<file path="src/rtl/drsstc_pkg.sv">
// -----------------------------------------------------------------------------
// drsstc_pkg
// Shared definitions for the DRSSTC controller: configuration array geometry,
// ASCII digit bounds, UART receiver and pulse generator state encodings, the
// configuration digit array type and a two-digit BCD to binary helper.
// -----------------------------------------------------------------------------
package drsstc_pkg;

    localparam int CONF_PAR_MAX = 5;
    localparam int CONF_PAR_4   = 4;

    localparam logic [7:0] ASCII_0 = 8'h30;
    localparam logic [7:0] ASCII_9 = 8'h39;

    typedef enum logic [1:0] {
        U_IDLE,
        U_START,
        U_DATA,
        U_STOP
    } uart_state_t;

    typedef enum logic [1:0] {
        G_IDLE,
        G_OFF,
        G_PRE,
        G_ON
    } gen_state_t;

    // Index 0 is the most recently received digit.
    typedef logic [CONF_PAR_MAX-1:0][CONF_PAR_4-1:0] conf_t;

    // Two decimal digits to a binary count (0..99 fits in 7 bits).
    function automatic logic [6:0] bcd2(input logic [3:0] tens, input logic [3:0] ones);
        return 7'(tens) * 7'd10 + 7'(ones);
    endfunction

endpackage

</file>
<file path="src/rtl/uart_rx.sv">
// -----------------------------------------------------------------------------
// uart_rx
// 8N1 UART receiver, LSB first, idle-high line.
//   clk      : system clock, rising edge
//   rst_n    : asynchronous active-low reset
//   i_rx     : raw UART line, asynchronous to clk
//   o_byte   : last received byte, meaningful while o_valid is high
//   o_valid  : one-clock strobe after a frame whose stop bit read high
// -----------------------------------------------------------------------------
module uart_rx
    import drsstc_pkg::*;
#(
    parameter int CLK_PER_BIT = 16
) (
    input  logic       clk,
    input  logic       rst_n,
    input  logic       i_rx,
    output logic [7:0] o_byte,
    output logic       o_valid
);

    localparam int CW   = $clog2(CLK_PER_BIT);
    localparam int HALF = CLK_PER_BIT / 2;

    logic              r_sync1;
    logic              r_sync2;
    logic              r_prev;
    uart_state_t       r_state;
    logic [CW-1:0]     r_cnt;
    logic [2:0]        r_bit;
    logic              r_valid;
    logic [7:0]        r_shift;
    logic              w_bit_mid;

    assign w_bit_mid = (r_cnt == CW'(CLK_PER_BIT - 1));

    always_ff @(posedge clk or negedge rst_n) begin
        if (!rst_n) begin
            // Synchronizer resets to the idle level so release is not a start edge.
            r_sync1 <= 1'b1;
            r_sync2 <= 1'b1;
            r_prev  <= 1'b1;
            r_state <= U_IDLE;
            r_cnt   <= '0;
            r_bit   <= '0;
            r_valid <= 1'b0;
        end else begin
            r_sync1 <= i_rx;
            r_sync2 <= r_sync1;
            r_prev  <= r_sync2;
            r_valid <= 1'b0;
            case (r_state)
                U_IDLE: begin
                    r_cnt <= '0;
                    if (r_prev && !r_sync2) begin
                        r_state <= U_START;
                    end
                end
                U_START: begin
                    // Half a bit in: a high line means the edge was a glitch.
                    if (r_cnt == CW'(HALF - 1)) begin
                        r_cnt   <= '0;
                        r_bit   <= '0;
                        r_state <= r_sync2 ? U_IDLE : U_DATA;
                    end else begin
                        r_cnt <= r_cnt + 1'b1;
                    end
                end
                U_DATA: begin
                    if (w_bit_mid) begin
                        r_cnt <= '0;
                        r_bit <= r_bit + 3'd1;
                        if (r_bit == 3'd7) begin
                            r_state <= U_STOP;
                        end
                    end else begin
                        r_cnt <= r_cnt + 1'b1;
                    end
                end
                U_STOP: begin
                    if (w_bit_mid) begin
                        r_cnt   <= '0;
                        r_valid <= r_sync2;
                        r_state <= U_IDLE;
                    end else begin
                        r_cnt <= r_cnt + 1'b1;
                    end
                end
                default: r_state <= U_IDLE;
            endcase
        end
    end

    // Data path carries no reset; it is qualified by r_valid.
    always_ff @(posedge clk) begin
        if (r_state == U_DATA && w_bit_mid) begin
            r_shift <= {r_sync2, r_shift[7:1]};
        end
    end

    assign o_byte  = r_shift;
    assign o_valid = r_valid;

endmodule

</file>
<file path="src/rtl/drsstc_entry.sv">
// -----------------------------------------------------------------------------
// drsstc_entry
// DRSSTC controller top: receives ASCII digits over UART into a five-digit
// configuration shift register and generates the interrupter pulse train.
//   clk       : system clock, rising edge
//   rst_n     : asynchronous active-low reset
//   uart_data : UART line (8N1, LSB first, idle high)
//   sh_reg    : configuration digits, index 0 newest
//   out       : interrupter gate output
//   out_pred  : pre-drive output, rises T_pre units before out
// Timing: T_on = sh[1]sh[0], T_off = sh[3]sh[2], T_pre = min(sh[4], T_off),
// all in units of UNIT_CYC clocks.
// -----------------------------------------------------------------------------
module drsstc_entry
    import drsstc_pkg::*;
#(
    parameter int CLK_PER_BIT  = 16,
    parameter int CONF_PAR_MAX = 5,
    parameter int CONF_PAR_4   = 4,
    parameter int UNIT_CYC     = 1
) (
    input  logic                                     clk,
    input  logic                                     rst_n,
    input  logic                                     uart_data,
    output logic [CONF_PAR_MAX-1:0][CONF_PAR_4-1:0]  sh_reg,
    output logic                                     out,
    output logic                                     out_pred
);

    localparam int DW = (UNIT_CYC > 1) ? $clog2(UNIT_CYC) : 1;

    logic [7:0]  w_byte;
    logic        w_valid;
    logic        w_is_digit;

    logic [6:0]  w_ton;
    logic [6:0]  w_toff;
    logic [6:0]  w_tpre;
    gen_state_t  w_first_st;
    logic        w_first_out;
    logic        w_first_pred;

    gen_state_t  r_state;
    logic [6:0]  r_ton;
    logic [6:0]  r_toff;
    logic [6:0]  r_tpre;
    logic [DW-1:0] r_div;
    logic [6:0]  r_cnt;
    logic        r_out;
    logic        r_pred;
    logic [6:0]  w_len;
    logic        w_tick;
    logic        w_end;

    uart_rx #(
        .CLK_PER_BIT (CLK_PER_BIT)
    ) u_rx (
        .clk     (clk),
        .rst_n   (rst_n),
        .i_rx    (uart_data),
        .o_byte  (w_byte),
        .o_valid (w_valid)
    );

    assign w_is_digit = w_valid && (w_byte >= ASCII_0) && (w_byte <= ASCII_9);

    always_ff @(posedge clk or negedge rst_n) begin
        if (!rst_n) begin
            sh_reg <= '0;
        end else if (w_is_digit) begin
            sh_reg <= {sh_reg[CONF_PAR_MAX-2:0], w_byte[CONF_PAR_4-1:0]};
        end
    end

    // Live parameters from the digit register; only sampled into the shadow
    // copies at the start of a period.
    assign w_ton  = bcd2(sh_reg[1], sh_reg[0]);
    assign w_toff = bcd2(sh_reg[3], sh_reg[2]);
    assign w_tpre = (7'(sh_reg[4]) < w_toff) ? 7'(sh_reg[4]) : w_toff;

    // First non-empty phase of a new period.
    always_comb begin
        w_first_st = G_ON;
        if (w_toff != w_tpre) begin
            w_first_st = G_OFF;
        end else if (w_tpre != 7'd0) begin
            w_first_st = G_PRE;
        end
    end
    assign w_first_out  = (w_first_st == G_ON);
    assign w_first_pred = (w_first_st != G_OFF);

    always_comb begin
        case (r_state)
            G_OFF:   w_len = r_toff - r_tpre;
            G_PRE:   w_len = r_tpre;
            default: w_len = r_ton;
        endcase
    end

    assign w_tick = (r_div == DW'(UNIT_CYC - 1));
    assign w_end  = w_tick && (r_cnt == w_len - 7'd1);

    always_ff @(posedge clk or negedge rst_n) begin
        if (!rst_n) begin
            r_state <= G_IDLE;
            r_ton   <= '0;
            r_toff  <= '0;
            r_tpre  <= '0;
            r_div   <= '0;
            r_cnt   <= '0;
            r_out   <= 1'b0;
            r_pred  <= 1'b0;
        end else begin
            // Unit prescaler and elapsed-unit counter restart on every phase.
            if (r_state == G_IDLE || w_end) begin
                r_div <= '0;
                r_cnt <= '0;
            end else if (w_tick) begin
                r_div <= '0;
                r_cnt <= r_cnt + 7'd1;
            end else begin
                r_div <= r_div + 1'b1;
            end

            case (r_state)
                G_IDLE: begin
                    if (w_ton != 7'd0) begin
                        r_ton   <= w_ton;
                        r_toff  <= w_toff;
                        r_tpre  <= w_tpre;
                        r_state <= w_first_st;
                        r_out   <= w_first_out;
                        r_pred  <= w_first_pred;
                    end
                end
                G_OFF: begin
                    if (w_end) begin
                        r_state <= (r_tpre != 7'd0) ? G_PRE : G_ON;
                        r_pred  <= 1'b1;
                        r_out   <= (r_tpre == 7'd0);
                    end
                end
                G_PRE: begin
                    if (w_end) begin
                        r_state <= G_ON;
                        r_out   <= 1'b1;
                        r_pred  <= 1'b1;
                    end
                end
                G_ON: begin
                    if (w_end) begin
                        if (w_ton == 7'd0) begin
                            r_state <= G_IDLE;
                            r_out   <= 1'b0;
                            r_pred  <= 1'b0;
                        end else begin
                            r_ton   <= w_ton;
                            r_toff  <= w_toff;
                            r_tpre  <= w_tpre;
                            r_state <= w_first_st;
                            r_out   <= w_first_out;
                            r_pred  <= w_first_pred;
                        end
                    end
                end
                default: r_state <= G_IDLE;
            endcase
        end
    end

    assign out      = r_out;
    assign out_pred = r_pred;

endmodule

</file>
<file path="config.mk">
export PLATFORM = ihp-sg13g2
export DESIGN_NAME = drsstc_entry
export DESIGN_NICKNAME = d
export VERILOG_FILES = /design/src/rtl/drsstc_pkg.sv /design/src/rtl/uart_rx.sv /design/src/rtl/drsstc_entry.sv
export SDC_FILE = /design/constraint.sdc
export NUM_CORES = 1
export LEC_CHECK = 0
export ABC_AREA = 1
export BUFFER_PORTS_ARGS = -buffer_cell sg13g2_buf_4
export CAP_MARGIN = 5
export CORE_UTILIZATION = 50
export DETAILED_ROUTE_END_ITERATION = 10
export PLACE_DENSITY_LB_ADDON = 0.12
export RECOVER_POWER = 100
export SLEW_MARGIN = 10
export SYNTH_ARGS = -nofsm -noshare
export SYNTH_HDL_FRONTEND = slang
export SYNTH_SLANG_ARGS = --single-unit
</file>
<file path="constraint.sdc">
create_clock -name clk -period 2 [get_ports clk]
set_clock_uncertainty 0.2 [all_clocks]
set_input_delay 0.2 -clock clk [delete_from_list [all_inputs] [get_ports clk]]
set_output_delay 0.2 -clock clk [all_outputs]
set_load 0.02 [all_outputs]
</file>
==> results of run 1 <==
how the worst min path moves through the flow:
stage                             from           end  slack [ns]  cells after the start
after floorplan           u_rx.r_sync1  u_rx.r_sync2       -0.02                      0
after global placement    u_rx.r_sync1  u_rx.r_sync2       -0.02                      0
after detailed placement  u_rx.r_sync1  u_rx.r_sync2       -0.02                      0
after CTS                 u_rx.r_sync2   u_rx.r_prev        0.06                      0
after global routing      u_rx.r_sync2   u_rx.r_prev        0.07                      0
final                     u_rx.r_sync2   u_rx.r_prev        0.06                      0
per-layer routing:
metal	track usage [%]	share of wire, %	vias up
Metal5	0	0	-
Metal4	0	1.5	0
Metal3	11.7	44	49
Metal2	18.5	55	1531
Metal1	-	-	1965
power by group through the flow:
stage,Sequential [W],Combinational [W],Clock (W)
global route,0.00236,0.00116,0.00112
global placement,0.00236,0.000868,0
floorplan,0.00234,0.000720,0
finish,0.00234,0.00102,0.00102
detailed placement,0.00236,0.000891,0
CTS,0.00234,0.000963,0.00105
through the flow:
stage,instance area (sq um),cells,TNS [ns]
5_1_grt,8670,663,-6.57
4_1_cts,8620,643,-0.0632
3_5_place_dp,7940,601,-0.778
2_1_floorplan,7350,530,-0.172
6_report,8670,663,-1.59
3_3_place_gp,7940,601,-0.00587
worst max-delay path: stages (launching register included):
cell and delay, ns:
sg13g2_dfrbpq_2 0.21, sg13g2_inv_4 0.03, sg13g2_nor2_2 0.07, sg13g2_nor2_2 0.07, sg13g2_a22oi_1 0.12, sg13g2_nand2_2 0.08
sg13g2_nor2b_2 0.07, sg13g2_nand2_2 0.08, sg13g2_inv_2 0.03, sg13g2_nand3_1 0.18, sg13g2_nand3_1 0.10, sg13g2_nand2_1 0.07
sg13g2_nor2_2 0.05, sg13g2_nand3_1 0.11, sg13g2_nor2_2 0.07, sg13g2_nand2_2 0.07, sg13g2_nand2_2 0.08, sg13g2_buf_2 0.10
sg13g2_buf_8 0.08, sg13g2_nand3_1 0.09, sg13g2_nand2_2 0.05
area by class of cell:
type,count,area share (%)
clock buffer,17,4.52
inverter,60,3.93
sequential,69,39.1
multi-input combinational,373,39.2
timing repair buffer,125,11.9
clock inverter,11,0.691
tie,8,0.670
logic make-up (layout without fill, tap and decap cells):
logic type      count (synthesis)  count (layout)
flops                          69              69
compound gates                 58              58
simple gates                  288             288
mux                             1               1
other cells                     1               8
xor+xnor                       26              26
buf+inv                        80             213
cells in the mapped netlist (all sizes together):
master / count
nand3b: 2
xnor2: 18
nand4: 1
dfrbpq: 69
buf: 20
nand3: 45
mux2: 1
nor2: 56
xor2: 8
a22oi: 4
nor2b: 8
nor3: 11
a21oi: 23
o21ai: 31
tiehi: 1
nand2: 154
inv: 60
nand2b: 8
and2: 1
nor4: 2
what timing repair did:
action                                  4_1_cts  5_1_grt
pin swaps                                    17       18
endpoints found under the setup margin       23       28
setup buffers                                11       20
endpoints found under the hold margin         5        0
gates resized for setup                      23       19
hold buffers                                  3        0
==> impl_metrics.sql, run 1 <==
INSERT INTO impl_metrics (metric_group, metric, value, unit) VALUES
('final_layout', 'layout.nets', '657', ''),
('route', 'route.detailed.vias_per_inst', '5.35', ''),
('power_and_ir_drop', 'internal-power', '0.00327', 'W'),
('min_path', 'hold_path.class', 'register to register', ''),
('global_route', 'grt_antenna_before_repair', '0', ''),
('power_and_ir_drop', 'power_frac_seq', '53.3', '%'),
('clocking', 'clock_latency', '0.34', 'ns'),
('synthesis', 'synth.avg_cell_area', '13.9', 'sq um'),
('synthesis', 'synth.cell_area', '7300', 'sq um'),
('worst_setup_path', 'r2r_end', 'r_ton[4]', ''),
('route', 'detail_route.wl_per_cell', '18.2', 'um'),
('placement', 'post-place-ws', '-0.0483', 'ns'),
('die', 'tapcell.inserted', '0', ''),
('worst_setup_path', 'worst-endpoint-required', '2.02', 'ns'),
('final_layout', 'top_library_cells_by_usage_in_the_layout_fill_and_taps_aside', 'sg13g2_nand2_1 (115), sg13g2_buf_1 (109), sg13g2_inv_1 (67), sg13g2_dfrbpq_1 (62), sg13g2_nand3_1 (45)', ''),
('synthesis', 'yosys_warnings', '1', ''),
('clocking', 'ctsHtreeMaxLevel', '4', ''),
('power_and_ir_drop', 'ir_worst_vdd', '0.0162', 'V'),
('synthesis', 'postSynthCellCount', '523', ''),
('run_status', 'failed_checks', 'max-fanout violations, negative setup slack', ''),
('route', 'drc', '0', ''),
('synthesis', 'synth_mux_area_share', '0.249', '%'),
('route', 'detail_route.iter0.violations', '156', ''),
('global_route', 'grt-ovfl-total', '0', ''),
('flow_run', 'total_of_max_cap_violations', '0', ''),
('route', 'routed_wl', '12100', 'um'),
('die', 'core_region_area', '14100', 'sq um'),
('power_and_ir_drop', 'pwr-share-comb', '23.4', '%'),
('timing', 'number_of_max_fanout_violations_in_the_final_report', '1', ''),
('worst_setup_path', 'reg2reg_setup_slack', '-0.10', 'ns'),
('worst_setup_path', 'crit-reg2reg-launch', 'r_state[1]', ''),
('timing', 'timing_max_transition_violations_final', '0', ''),
('timing', 'grt_setup_unrepaired', 'yes', ''),
('worst_setup_path', 'crit_fanout', '8', ''),
('synthesis', 'yosys.area_share.xor_xnor', '5.17', '%'),
('worst_setup_path', 'critical_path.endpoint_type', 'register', ''),
('power_and_ir_drop', 'power.density', '506', 'nW/um^2'),
('run_status', 'run_status', 'complete, but fails checks', ''),
('placement', 'port_buffers', '24', ''),
('synthesis', 'area_share_of_the_largest_cell_type_after_synthesis', '46.3', '%'),
('die', 'pin_count', '25', ''),
('timing', 'setup_viols_final', '24', ''),
('route', 'wirelength_metal2', '6610', 'um'),
('global_route', 'grt_first_pass_wirelength', '20800', 'um'),
('placement', 'post-dp-hpwl', '9030', 'um'),
('synthesis', 'synth_seq_cells', '69', ''),
('timing', 'worst_slack', '-0.102', 'ns'),
('route', 'detailroute.via_count', '3545', ''),
('synthesis', 'yosys.area_share.simple', '32.4', '%'),
('final_layout', 'largest_register_ffs', '20', ''),
('timing', 'timing.final.hold_violations', '0', ''),
('clocking', 'cts-buffers-inserted', '17', ''),
('final_layout', 'final_core_utilization', '61.4', '%'),
('final_layout', 'antenna-diode-count', '0', ''),
('worst_setup_path', 'worst-endpoint-arrival', '2.12', 'ns'),
('synthesis', 'yosys-top-cells-area', 'sg13g2_dfrbpq_1 (46%), sg13g2_nand2_1 (13%), sg13g2_nand3_1 (5.6%)', ''),
('timing', 'period_needed', '2.10', 'ns'),
('final_layout', 'fillCellCount', '799', ''),
('power_and_ir_drop', 'share_clk_of_total_power', '23.3', '%'),
('synthesis', 'synth_comb_area_leader', 'simple AND/OR/NAND/NOR gates', ''),
('die', 'floorplan.initialDensity', '51.7', '%'),
('die', 'fp.dieH', '156', 'um'),
('worst_setup_path', 'worst_setup_path_end', 'r_ton[4]', ''),
('timing', 'timing.fmax', '0.476', 'GHz'),
('die', 'rows', '31', ''),
('clocking', 'cts_tree', 'done', ''),
('power_and_ir_drop', 'net-switching-power', '0.00112', 'W'),
('die', 'dieWidth', '156', 'um'),
('die', 'design.die.area', '24300', 'sq um'),
('global_route', 'first_global_vias', '3674', ''),
('final_layout', 'drive_gt1_share', '14.9', '%');
Note: power is estimated with default switching activity, not from simulation.
==> run 2, diff against run 1 <==
--- a/config.mk
+++ b/config.mk
@@ -13,4 +13,5 @@
 export PLACE_DENSITY_LB_ADDON = 0.12
 export RECOVER_POWER = 100
+export REMOVE_ABC_BUFFERS = 1
 export SLEW_MARGIN = 10
 export SYNTH_ARGS = -nofsm -noshare
==> constraint.sdc (replaced) <==
create_clock -name clk -period 2 [get_ports clk]
set_clock_uncertainty 0.2 [all_clocks]
set_input_delay 0.4 -clock clk [delete_from_list [all_inputs] [get_ports clk]]
set_output_delay 0.4 -clock clk [all_outputs]
set_load 0.02 [all_outputs]
==> impl_metrics.sql, run 2 (synthesized netlist as in run 1, its figures left out) <==
INSERT INTO impl_metrics (metric_group, metric, value, unit) VALUES
('run_status', 'run_status', 'complete, but fails checks', ''),
('run_status', 'failed_checks', 'max-fanout violations, negative setup slack', ''),
('route', 'detailroute.via_count', '3503', ''),
('final_layout', 'fillCellCount', '783', ''),
('power_and_ir_drop', 'power.density', '508', 'nW/um^2'),
('worst_setup_path', 'criticalPathCategory', 'register to register', ''),
('min_path', 'hold-path-cell-count', '0', ''),
('placement', 'globalplace.congestion', '0.492', ''),
('timing', 'grt_setup_unrepaired', 'yes', ''),
('timing', 'setup_viols_final', '18', ''),
('power_and_ir_drop', 'power_frac_seq', '52.7', '%'),
('global_route', 'grt_util_all_layers', '7.03', '%'),
('timing', 'period_needed', '2.05', 'ns'),
('route', 'detail_route.wl_per_cell', '18.4', 'um'),
('route', 'drc', '0', ''),
('final_layout', 'top_library_cells_by_usage_in_the_layout_fill_and_taps_aside', 'sg13g2_buf_1 (111), sg13g2_nand2_1 (106), sg13g2_inv_1 (68), sg13g2_dfrbpq_1 (64), sg13g2_nand2_2 (48)', ''),
('placement', 'post-dp-hpwl', '9180', 'um'),
('clocking', 'clock_latency', '0.33', 'ns'),
('final_layout', 'largest_register_ffs', '20', ''),
('route', 'wl_metal3', '5010', 'um'),
('clocking', 'clock_tree.buffer_depth', '2', ''),
('final_layout', 'drive_gt1_share', '16.7', '%'),
('route', 'wl_metal4', '176', 'um'),
('clocking', 'ctsHtreeMaxLevel', '4', ''),
('final_layout', 'layout.nets', '657', ''),
('power_and_ir_drop', 'net-switching-power', '0.00114', 'W'),
('die', 'design.die.area', '24300', 'sq um'),
('timing', 'post-route-period-util', '102', '%'),
('final_layout', 'antenna-diode-count', '0', ''),
('route', 'routed_wl', '12200', 'um'),
('timing', 'whs', '0.0625', 'ns'),
('worst_setup_path', 'cp_common_cell', 'sg13g2_nand2_2', ''),
('clocking', 'cts-buffers-inserted', '17', ''),
('clocking', 'cts_clk_pin_slew_worst_paths', '0.03', 'ns'),
('power_and_ir_drop', 'design_power_total', '0.00444', 'W'),
('worst_setup_path', 'start_kind', 'register', ''),
('global_route', 'grt_first_pass_wirelength', '20000', 'um'),
('route', 'drt.antenna.violating_nets', '0', ''),
('power_and_ir_drop', 'share_clk_of_total_power', '22.9', '%'),
('power_and_ir_drop', 'p_leak', '378', 'nW'),
('worst_setup_path', 'critical_path.endpoint_type', 'register', ''),
('timing', 'timing.fmax', '0.488', 'GHz'),
('worst_setup_path', 'crit_fanout', '8', ''),
('timing', 'tightest_slew', '0.311', 'ns'),
('clocking', 'cts_tree', 'done', ''),
('power_and_ir_drop', 'pwr-share-comb', '24.4', '%'),
('route', 'detail_route.iter0.violations', '202', ''),
('placement', 'port_buffers', '24', ''),
('die', 'fp.dieH', '156', 'um'),
('worst_setup_path', 'timing.critical_path.slowest_stage_cell', 'sg13g2_dfrbpq_2', ''),
('timing', 'timing_max_transition_violations_final', '0', ''),
('flow_run', 'total_of_max_cap_violations', '0', ''),
('global_route', 'maximum_number_of_pins_on_one_net_before_global_route_repair', '17', ''),
('die', 'tapcell.inserted', '0', ''),
('die', 'floorplan.initialDensity', '51.7', '%'),
('power_and_ir_drop', 'power.switching_fraction', '25.7', '%'),
('global_route', 'grt-ovfl-total', '0', ''),
('clocking', 'cts-root-buf', 'sg13g2_buf_4', ''),
('die', 'core_region_area', '14100', 'sq um'),
('global_route', 'grt_antenna_before_repair', '0', ''),
('route', 'wirelength_metal2', '7040', 'um'),
('die', 'dieWidth', '156', 'um'),
('timing', 'worst_slack', '-0.0493', 'ns'),
('route', 'drt-pass1-iter-count', '4', ''),
('min_path', 'hold_path.class', 'register to register', ''),
('die', 'pin_count', '25', ''),
('final_layout', 'layout.cells.most_common', 'sg13g2_buf_1', ''),
('worst_setup_path', 'path_cells', 'inv_4, nor2_2, nor2_2, buf_1, nand2b_1, nand2_1, nor2b_2, nand2_2, inv_2, nand3_1, buf_4, nand3_1, nand2_2, nor2_2, nand3_1, nor2_2, nand2_2, nand2_2, nand2_2, buf_8, nand2_2, nand2_2', ''),
('global_route', 'first_global_vias', '3515', ''),
('power_and_ir_drop', 'internal-power', '0.00330', 'W'),
('worst_setup_path', 'critical_path.max_stage_delay', '0.20', 'ns'),
('timing', 'max-slew-margin-rel', '87.6', '%'),
('route', 'route.detailed.vias_per_inst', '5.28', ''),
('clocking', 'cts_sink_count', '69', ''),
('final_layout', 'area_growth_syn_to_layout', '19.8', '%'),
('timing', 'number_of_max_fanout_violations_in_the_final_report', '1', ''),
('power_and_ir_drop', 'ir_worst_vdd', '0.00886', 'V'),
('worst_setup_path', 'worst-endpoint-required', '2.01', 'ns'),
('worst_setup_path', 'timing.reg2reg.worst_path_depth', '22', ''),
('worst_setup_path', 'worst-endpoint-arrival', '2.06', 'ns'),
('die', 'rows', '31', ''),
('timing', 'timing.final.hold_violations', '0', '');
run 2: changes by cell type in the layout (fill, tap and decap cells not counted), moves of 2 or more:
cell	change
sg13g2_buf_4	+2
sg13g2_dfrbpq_2	-2
sg13g2_nand2_1	-9
sg13g2_buf_1	+2
sg13g2_dfrbpq_1	+2
sg13g2_buf_2	-3
sg13g2_nor3_2	+5
sg13g2_nor3_1	-5
sg13g2_nand2_2	+9
run 2: repair_timing:
action                                  4_1_cts  5_1_grt
endpoints found under the hold margin         2        0
pin swaps                                     9       17
resized for setup                            13       45
setup buffers                                 5       22
hold buffers                                  2        0
endpoints found under the setup margin       25       28
cloned                                        0        0
run 2: metrics by stage:
stage / setup slack, ns / std cells / area [sq um] / utilization (%) / setup TNS [ns]
5_1_grt: -0.208 / 663 / 8740 / 61.9 / -4.24
3_3_place_gp: -0.00803 / 606 / 7960 / 56.4 / -0.0182
4_1_cts: -0.00579 / 641 / 8540 / 60.5 / -0.0103
3_5_place_dp: -0.0739 / 606 / 7960 / 56.4 / -1.11
6_report: -0.0493 / 663 / 8740 / 61.9 / -0.776
2_1_floorplan: -0.234 / 510 / 7060 / - / -4.11
run 2: metal layers:
metal   track usage (%)  vias up  share of wire (%)
Metal1                -     1965                  -
Metal5                0        -                  0
Metal4           0.0188        0                1.4
Metal3             10.6       43                 41
Metal2             18.4     1495                 58
run 2: area by class of cell:
cell class	count	area [sq um]	area share (%)
Clock buffer	17	392	4.48
Sequential cell	69	3390	38.8
Clock inverter	11	59.9	0.685
Timing Repair Buffer	125	1030	11.8
Inverter	60	339	3.88
Tie cell	8	58.1	0.664
Multi-Input combinational cell	373	3470	39.7
run 2: worst max-delay path, delay by kind of cell, from the launching register on:
kind,cells,cell delay [ns]
flip-flops,1,0.20
AND/OR/NAND/NOR,17,1.14
buffers and inverters,5,0.39
run 2: path summary, 6_finish.rpt:
check | from | end | slack (ns)
max | r_state[1] | r_tpre[3] | -0.05
min | u_rx.r_sync2 | u_rx.r_prev | 0.06
max reg2reg | r_state[1] | r_tpre[3] | -0.05
min reg2reg | u_rx.r_sync2 | u_rx.r_prev | 0.06
max in group asynchronous | rst_n | r_toff[1] | 0.89
min in group asynchronous | rst_n | u_rx.r_bit[0] | 0.17
run 2: power groups by stage:
stage / clock (W) / sequential, W / combinational (W)
finish: 0.00102 / 0.00234 / 0.00108
global route: 0.00110 / 0.00237 / 0.00121
CTS: 0.00104 / 0.00234 / 0.000961
detailed placement: 0 / 0.00236 / 0.000927
global placement: 0 / 0.00235 / 0.000899
floorplan: 0 / 0.00234 / 0.000607
